`config.mk`:
```
export PLATFORM = asap7
export DESIGN_NAME = frame_serializer
export DESIGN_NICKNAME = d
export VERILOG_FILES = /design/src/rtl/frame_serializer_pkg.sv /design/src/rtl/frame_serializer_buf.sv /design/src/rtl/frame_serializer.sv
export SDC_FILE = /design/constraint.sdc
export NUM_CORES = 1
export LEC_CHECK = 0
export ABC_AREA = 1
export BUFFER_PORTS_ARGS = -buffer_cell BUFx4_ASAP7_75t_R
export CORE_ASPECT_RATIO = 1.1
export CORE_MARGIN = 1
export CORE_UTILIZATION = 50
export CORNER = WC
export DETAILED_ROUTE_END_ITERATION = 12
export HOLD_SLACK_MARGIN = 5.0
export PLACE_DENSITY = 0.73
export SKIP_LAST_GASP = 1
export SLEW_MARGIN = 25
export SYNTH_ARGS = -nofsm -noshare
export SYNTH_HDL_FRONTEND = slang
export SYNTH_SLANG_ARGS = --single-unit
```
`constraint.sdc`:
```
# times in ps, capacitances in fF
create_clock -name sysclk -period 470 [get_ports sysclk]
set_input_delay 70.5 -clock sysclk [delete_from_list [all_inputs] [get_ports sysclk]]
set_output_delay 70.5 -clock sysclk [all_outputs]
set_load 3 [all_outputs]
```
`src/rtl/frame_serializer_pkg.sv`:
```
// Shared types and sizing for the frame serializer and its character buffer.
package frame_serializer_pkg;

    localparam int FB_DEPTH = 16;
    localparam int FB_AW    = 4;
    localparam int CHAR_W   = 8;

    typedef enum logic [1:0] {
        IDLE  = 2'd0,
        LOAD  = 2'd1,
        SHIFT = 2'd2
    } state_t;

endpackage

```
`src/rtl/frame_serializer_buf.sv`:
```
// 16x8 character buffer: synchronous write, combinational read, async clear.
// Read has zero latency; a same-edge write is seen only by the following cycle.
module frame_buf
    import frame_serializer_pkg::*;
(
    input  logic              sysclk,
    input  logic              rst_n,
    input  logic              wr_en,
    input  logic [FB_AW-1:0]  wr_addr,
    input  logic [CHAR_W-1:0] wr_data,
    input  logic [FB_AW-1:0]  rd_addr,
    output logic [CHAR_W-1:0] rd_data
);

    logic [CHAR_W-1:0] mem_q [FB_DEPTH];

    always_ff @(posedge sysclk or negedge rst_n) begin
        if (!rst_n) begin
            for (int i = 0; i < FB_DEPTH; i++) begin
                mem_q[i] <= '0;
            end
        end else if (wr_en) begin
            mem_q[wr_addr] <= wr_data;
        end
    end

    assign rd_data = mem_q[rd_addr];

endmodule

```
`src/rtl/frame_serializer.sv`:
```
// Serializes buffer entry addr[3:0] MSB-first whenever the address changes; one LOAD cycle then 8 bit cycles.
// No backpressure: enable only gates new bytes; a started byte always runs to completion.
module frame_serializer
    import frame_serializer_pkg::*;
(
    input  logic              sysclk,
    input  logic              rst_n,
    input  logic              wr_en,
    input  logic [FB_AW-1:0]  wr_addr,
    input  logic [CHAR_W-1:0] wr_data,
    input  logic [FB_AW:0]    addr,
    input  logic              enable,
    output logic              ser_out,
    output logic              ser_valid,
    output logic              frame_sync,
    output logic              busy
);

    state_t            state_q;
    logic [FB_AW-1:0]  cur_addr_q;
    logic [FB_AW-1:0]  last_addr_q;
    logic [CHAR_W-1:0] shreg_q;
    logic [2:0]        bit_cnt_q;
    logic              sent_q;
    logic              ser_valid_q;
    logic              frame_sync_q;
    logic              busy_q;
    logic [CHAR_W-1:0] rd_data;
    logic              trigger;
    logic              addr_unused;

    assign addr_unused = addr[FB_AW];
    assign trigger     = enable && (!sent_q || (addr[FB_AW-1:0] != last_addr_q));

    frame_buf u_buf (
        .sysclk  (sysclk),
        .rst_n   (rst_n),
        .wr_en   (wr_en),
        .wr_addr (wr_addr),
        .wr_data (wr_data),
        .rd_addr (cur_addr_q),
        .rd_data (rd_data)
    );

    // shreg drains to zero after 8 shifts, so its MSB is a clean 0 outside SHIFT.
    always_ff @(posedge sysclk or negedge rst_n) begin
        if (!rst_n) begin
            state_q      <= IDLE;
            cur_addr_q   <= '0;
            last_addr_q  <= '0;
            shreg_q      <= '0;
            bit_cnt_q    <= '0;
            sent_q       <= 1'b0;
            ser_valid_q  <= 1'b0;
            frame_sync_q <= 1'b0;
            busy_q       <= 1'b0;
        end else begin
            case (state_q)
                IDLE: begin
                    if (trigger) begin
                        state_q    <= LOAD;
                        cur_addr_q <= addr[FB_AW-1:0];
                        busy_q     <= 1'b1;
                    end
                end
                LOAD: begin
                    shreg_q      <= rd_data;
                    bit_cnt_q    <= 3'd7;
                    frame_sync_q <= (cur_addr_q == '0);
                    ser_valid_q  <= 1'b1;
                    state_q      <= SHIFT;
                end
                SHIFT: begin
                    frame_sync_q <= 1'b0;
                    shreg_q      <= {shreg_q[CHAR_W-2:0], 1'b0};
                    if (bit_cnt_q == 3'd0) begin
                        state_q     <= IDLE;
                        ser_valid_q <= 1'b0;
                        busy_q      <= 1'b0;
                        last_addr_q <= cur_addr_q;
                        sent_q      <= 1'b1;
                    end else begin
                        bit_cnt_q <= bit_cnt_q - 3'd1;
                    end
                end
                default: state_q <= IDLE;
            endcase
        end
    end

    assign ser_out    = shreg_q[CHAR_W-1];
    assign ser_valid  = ser_valid_q;
    assign frame_sync = frame_sync_q;
    assign busy       = busy_q;

endmodule

```
==> reports/qor.csv, run 1 <==
metric,value,unit
status,finished clean,
path_common_cell,OAI21x1,
ys_ff_latch,153,
yosysSeqAreaShare,47.0,%
fin_tns_setup,0,ps
p_leak,1160,nW
dr.pass1.iters,5,
portBuffers,23,
cp_max_fo,21,
clockRootBuffer,BUFx4,
final_core_util,56.4,%
grt_usage,9.58,%
whs,12.8,ps
drt_iter0_drc,152,
fillers,1235,
area_growth_syn_to_layout,10.3,%
cts_setup_buffers,0,
die_y,18.5,um
r2r-end,shreg_q[7],
cp_top_family,buffers and inverters,
drcViolationCount,0,
ir_drop,5.17,mV
wl_m3,1300,um
die-area,314,sq um
cts_made_buffers,17,
die_w,17.0,um
period_minus_slack,427,ps
slew_headroom,30.2,%
grt_pass1_wl,3750,um
wl_per_cell,2.13,um
wl,2390,um
hold_violations,0,
hold_depth,2,
ys_types,25,
core.rowCount,60,
grt_pass1_vias,7015,
slowest_stage,DFFASRHQNx1,
syn_area_per_cell,0.150,sq um
cp_num_buf_inv,2,
cts_tree,done,
place.gp.congestion,0.558,
min_to,u_buf.mem_q[16],
hpwlAfterDp,1550,um
setup_viol,0,
layout.nets,1011,
start_util,51.1,%
topRoutingLayerUsed,M5,
antenna_left,0,
dp.cells,1080,
min_from,wr_data[0],
clock_sinks,153,
syn_inst,823,
path_cells,INVx2 -> BUFx2 -> OAI21x1 -> NAND2x1 -> AOI22x1 -> OAI21x1,
max_stage_delay,101,ps
fin_crit_sh,90.8,%
rr_startpoint,cur_addr_q[1],
htree_levels,4,
r2r_cells,6,
critPathArrivalTime,514,ps
diodes,0,
timing.fmax,2.34,GHz
rrSetupSlack,43,ps
startpoint_type,register,
min_path_type,primary input to register,
timing.final.max_slew_violations,0,
io_pins,25,
worst_pin_slew,223,ps
drive_above_1_share,20.1,%
clockBufferDepth,2,
cp.required,557,ps
clk_latency,126,ps
power_density,9650,mW/mm^2
via_per_inst,6.88,
mappedNetlistArea,123,sq um
clk_pin_slew,26,ps
dr_wl_m4,193,um
grt_overflow_total,0,
core_area,241,sq um
grt_setup_unrepaired,no,
vias,7728,
yosys_warnings,1,
yosysTopAreaCellShare,47.0,%
critPathKind,register to register,
grt_max_degree,68,
synth.largest_area_cell,DFFASRHQNx1,
stdcell_count,1123,
skew,8.72,ps
wl_m2,847,um
maxCapViolCount,0,
yosys-top-cells-area,"DFFASRHQNx1 (47%), AOI21x1 (7.9%), NAND2x1 (7.7%)",
end_kind,register,
[per-layer routing]
metal  vias up  track usage [%]
M1        2881                -
M2        4423             21.7
M7           -                0
M5           0             2.30
M4          39             1.80
M3         385             20.8
M6           0                0
[sequential cells by signal, indices dropped and copies added, names as in the netlist]
signal / count
u_buf.mem_q: 128
frame_sync: 1
sent_q: 1
shreg_q: 8
ser_valid: 1
cur_addr_q: 4
last_addr_q: 4
state_q: 2
bit_cnt_q: 3
busy: 1
[through the flow]
stage	area [sq um]	power (mW)	setup slack [ps]
2_1_floorplan	130	0.966	118
3_3_place_gp	130	1.04	46.3
3_5_place_dp	130	1.04	38.8
4_1_cts	136	1.32	44.7
5_1_grt	136	1.36	26.3
6_report	136	1.31	43.0
[synthesized netlist by cell type]
cell / count
AOI22x1: 12
AOI21x1: 84
OA21x2: 69
BUFx2: 19
NAND2x1: 108
BUFx3: 14
INVx1: 41
NAND3x1: 1
XOR2x2: 3
AND3x1: 11
BUFx12f: 8
OAI21x1: 52
BUFx4f: 3
BUFx6f: 26
TIEHIx1: 1
INVx2: 9
AND4x1: 1
OR3x1: 14
AO22x1: 1
NOR2x1: 89
AOI211x1: 2
DFFASRHQNx1: 153
AO21x1: 79
INVx3: 1
AND2x2: 22
[worst register-to-register path, stage delays in order, from the launching register on]
cell and delay [ps]:
DFFASRHQNx1 101, INVx2 95, BUFx2 83, OAI21x1 22
NAND2x1 38, AOI22x1 30, OAI21x1 21
[repair_timing]
item | CTS | global route
hold buffers | 8 | 1
hold endpoints to repair | 78 | 5
endpoints found under the setup margin | 0 | 0
[logic make-up after synthesis]
logic type                synth area share, %
AOI/OAI and AO/OA                        26.0
buffers and inverters                    9.11
DFF                                      47.0
other                                  0.0354
and+or+nand+nor                          17.5
xor gates and xnor gates                0.390
[worst max-delay path by stage]
stage	end	start	slack [ps]	cells after the start
after floorplan	shreg_q[6]	cur_addr_q[0]	118	8
after global placement	u_buf.mem_q[96]	wr_en	46	7
after detailed placement	u_buf.mem_q[99]	wr_en	39	7
after CTS	shreg_q[5]	cur_addr_q[1]	45	7
after global routing	shreg_q[4]	cur_addr_q[1]	26	7
final	shreg_q[7]	cur_addr_q[1]	43	6
[layout by cell type, fill, tap and decap left out, types with 6 or more instances in the layout]
cell type	n
OA21x2	69
OR3x1	14
INVx2	8
AOI21x1	84
TIEHIx1	153
NAND2x1	108
AND3x1	11
AOI22x1	12
BUFx4	23
AND2x2	22
NOR2x1	89
AO21x1	79
OAI21x1	52
BUFx2	27
BUFx6f	6
BUFx3	6
INVx1	41
BUFx10	17
DFFASRHQNx1	153
[area by class of cell]
| type | count | area [sq um] | area share, % |
|---|---|---|---|
| Sequential cell | 153 | 58.0 | 42.6 |
| Multi-Input combinational cell | 548 | 54.1 | 39.8 |
| Tie cell | 153 | 6.69 | 4.92 |
| Timing Repair Buffer | 66 | 6.25 | 4.59 |
| Clock buffer | 21 | 4.10 | 3.01 |
| Tap cell | 120 | 3.50 | 2.57 |
| Inverter | 51 | 2.41 | 1.77 |
| Clock inverter | 11 | 1.06 | 0.782 |
[where the power goes]
group          internal [mW]  switching (mW)  total, mW
Sequential             0.391          0.0600      0.452
Clock                  0.152           0.123      0.275
Combinational          0.244           0.343      0.587
Power figures use the tool's default switching activity.
==> inputs of run 2 (changes only) <==
--- a/config.mk
+++ b/config.mk
@@ -5,7 +5,6 @@
 export SDC_FILE = /design/constraint.sdc
 export NUM_CORES = 1
 export LEC_CHECK = 0
-export ABC_AREA = 1
 export BUFFER_PORTS_ARGS = -buffer_cell BUFx4_ASAP7_75t_R
 export CORE_ASPECT_RATIO = 1.1
 export CORE_MARGIN = 1
==> reports/qor.csv, run 2 <==
metric,value,unit,change
regMostFlops,u_buf.mem_q,,
die_y,18.1,um,-2.0%
cts_setup_buffers,0,,unchanged
drcViolationCount,0,,unchanged
cp_max_fo,37,,+76%
start_util,50.8,%,-0.33 points
startpoint_type,register,,
vias,7821,,+1.2%
critPathArrivalTime,576,ps,+62 ps
grt_overflow_total,0,,unchanged
wl_per_cell,2.15,um,+0.98%
hpwlAfterDp,1540,um,-0.40%
final_core_util,57.8,%,+1.4 points
p_leak,1140,nW,-1.9%
ctsHoldBuffers,8,,unchanged
syn_inst,791,,-3.9%
stdcell_count,1093,,-2.7%
dr.pass1.iters,4,,-1
status,finished clean,,
period_minus_slack,461,ps,+34.1 ps
die_w,16.6,um,-2.0%
dp.cells,1051,,-2.7%
ys_ff_latch,153,,unchanged
antenna_left,0,,unchanged
clk_pin_slew,29,ps,+3 ps
p_switching,452,uW,-14%
grt_setup_unrepaired,no,,
grt_pass1_wl,3740,um,-0.16%
ir_drop,3.20,mV,-38%
yosysMostFrequentCell,DFFASRHQNx1,,
synthAdderAreaFrac,0.111,%,+0.11 points
die-area,301,sq um,-3.9%
slew_headroom,40.1,%,+9.9 points
ys_types,34,,+36%
dr_wl_m4,227,um,+18%
clock_sinks,153,,unchanged
yosys-top-cells-area,"DFFASRHQNx1 (49%), AO21x1 (9.0%), NAND2x1 (6.7%)",,
yosysTopAreaCellShare,49.2,%,+2.2 points
critPathLaunch,cur_addr_q[0],,
wl_m2,852,um,+0.59%
rrSetupSlack,9,ps,-34 ps
worst_pin_slew,192,ps,-31.8 ps
min_path_type,primary input to register,,
grt_usage,9.75,%,+0.16 points
synth_comb_area_leader,compound AO/OA/AOI/OAI gates,,
drive_above_1_share,27.0,%,+6.8 points
synthXorXnorAreaFrac,0.544,%,+0.15 points
htree_levels,4,,unchanged
io_pins,25,,unchanged
rr_startpoint,cur_addr_q[0],,
p_clk_share,22.3,%,+1.4 points
core.rowCount,59,,-1.7%
skew,9.97,ps,+1.24 ps
grt_max_degree,55,,-19%
min_to,u_buf.mem_q[59],,
layout.nets,983,,-2.8%
synth_ff_type,DFFASRHQNx1,,
timing.final.max_slew_violations,0,,unchanged
maxCapViolCount,0,,unchanged
internal-power,804,uW,+2.2%
via_per_inst,7.16,,+4.0%
min_from,wr_data[3],,
end_kind,register,,
final_cell_mix,"DFFASRHQNx1 (153), TIEHIx1 (153), AO21x1 (122)",,
largest_reg_flops,128,,unchanged
synth-simple-area-share,19.7,%,+2.2 points
yosys-top-cells-count,"DFFASRHQNx1 (153), AO21x1 (122), NAND2x1 (91)",,
core_area,232,sq um,-3.8%
synth.largest_area_cell,DFFASRHQNx1,,
synth-compound-area-share,23.0,%,-3.0 points
async_flop_share,100,%,unchanged
p_total,1.26,mW,-4.4%
p_comb_share,41.1,%,-3.6 points
power_density,9370,mW/mm^2,-2.9%
syn_area_per_cell,0.149,sq um,-0.55%
clockBufferDepth,2,,unchanged
fillers,1172,,-5.1%
clk_latency,128,ps,+2 ps
timing.fmax,2.17,GHz,-7.4%
yosysSeqAreaShare,49.2,%,+2.2 points
cts_tree,done,,
portBuffers,23,,unchanged
mappedNetlistArea,118,sq um,-4.4%
cts_made_buffers,17,,unchanged
clockRootBuffer,BUFx4,,
sw_frac_of_total,35.9,%,-4.1 points
largestRegisters,"u_buf.mem_q (128), shreg_q (8)",,
hold_depth,2,,unchanged
diodes,0,,unchanged
p_seq_share,36.6,%,+2.2 points
place.gp.congestion,0.559,,+0.30%
wl_m3,1230,um,-5.6%
fin_crit_sh,98.1,%,+7.2 points
drt_iter0_drc,202,,+33%
cp.required,585,ps,+28 ps
grt_pass1_vias,7060,,+0.64%
yosys_warnings,1,,unchanged
r2r_cells,7,,+1
setup_viol,0,,unchanged
area_growth_syn_to_layout,13.7,%,
topRoutingLayerUsed,M5,,
wl,2350,um,-1.7%
critPathKind,register to register,,
fin_tns_setup,0,ps,unchanged
r2r-end,shreg_q[6],,
hold_violations,0,,unchanged
-- run 2: changes by cell type in the layout (fill, tap and decap cells not counted), sizes merged, moves of 10 or more --
cell	previous run	this run
NOR2	89	79
AO21	79	122
AOI22	12	0
OAI21	52	1
AOI221	0	12
NAND2	108	91
OA211	0	34
AND2	22	38
AOI21	84	6
-- run 2: how the worst max path moves through the flow --
stage                 endpoint  slack [ps]  cells past startpoint
detailed placement  shreg_q[6]          22                      7
floorplan           shreg_q[7]          79                      7
global placement    shreg_q[5]          25                      7
finish              shreg_q[6]           9                      7
global route        shreg_q[6]           3                      7
CTS                 shreg_q[2]          14                      7
-- run 2: logic make-up (layout without fill, tap and decap cells) --
family | after synthesis | in the layout
other | 1 | 153
adder cells (fa/ha/maj) | 1 | 1
flip-flops | 153 | 153
AND/OR/NAND/NOR | 254 | 254
XOR/XNOR | 4 | 4
AO/OA/AOI/OAI | 261 | 261
buffers and inverters | 117 | 149
-- run 2: routing by layer --
metal  up-vias  global-route usage [%]
M7           -                       0
M6           0                       0
M5           0                    2.09
M4          51                    1.80
M3         443                    20.6
M2        4466                    23.1
M1        2861                       -
-- run 2: stage by stage --
| step | worst slack (ps) | instance area, sq um | hold slack, ps |
|---|---|---|---|
| global route | 2.56 | 134 | 6.72 |
| floorplan | 79.0 | 125 | 42.3 |
| detailed placement | 22.3 | 127 | 81.4 |
| CTS | 14.2 | 134 | 6.82 |
| finish | 8.97 | 134 | 11.0 |
| global placement | 24.9 | 127 | 81.3 |
-- run 2: worst max-delay path, stage by stage (launching register included) --
cell         delay, ps
DFFASRHQNx1        106
BUFx6f              65
BUFx6f              59
NAND2x1             18
OA211x2             54
OR3x1               54
AO22x1              44
OA21x2              36
-- run 2: final cells by class --
type / count / area [sq um] / share of cell area, %
multi-input combinational: 520 / 51.2 / 38.1
tap: 118 / 3.44 / 2.56
timing repair buffer: 65 / 5.98 / 4.46
tie: 153 / 6.69 / 4.99
sequential: 153 / 58.0 / 43.2
clock buffer: 17 / 3.37 / 2.51
clock inverter: 15 / 3.11 / 2.31
inverter: 52 / 2.39 / 1.78
-- run 2: power by group through the flow --
stage                     clock network, mW  logic [mW]  registers (mW)
after floorplan                           0       0.454           0.452
final                                 0.281       0.516           0.460
after global placement                    0       0.507           0.464
after detailed placement                  0       0.511           0.465
after global routing                  0.292       0.540           0.465
after CTS                             0.283       0.514           0.459
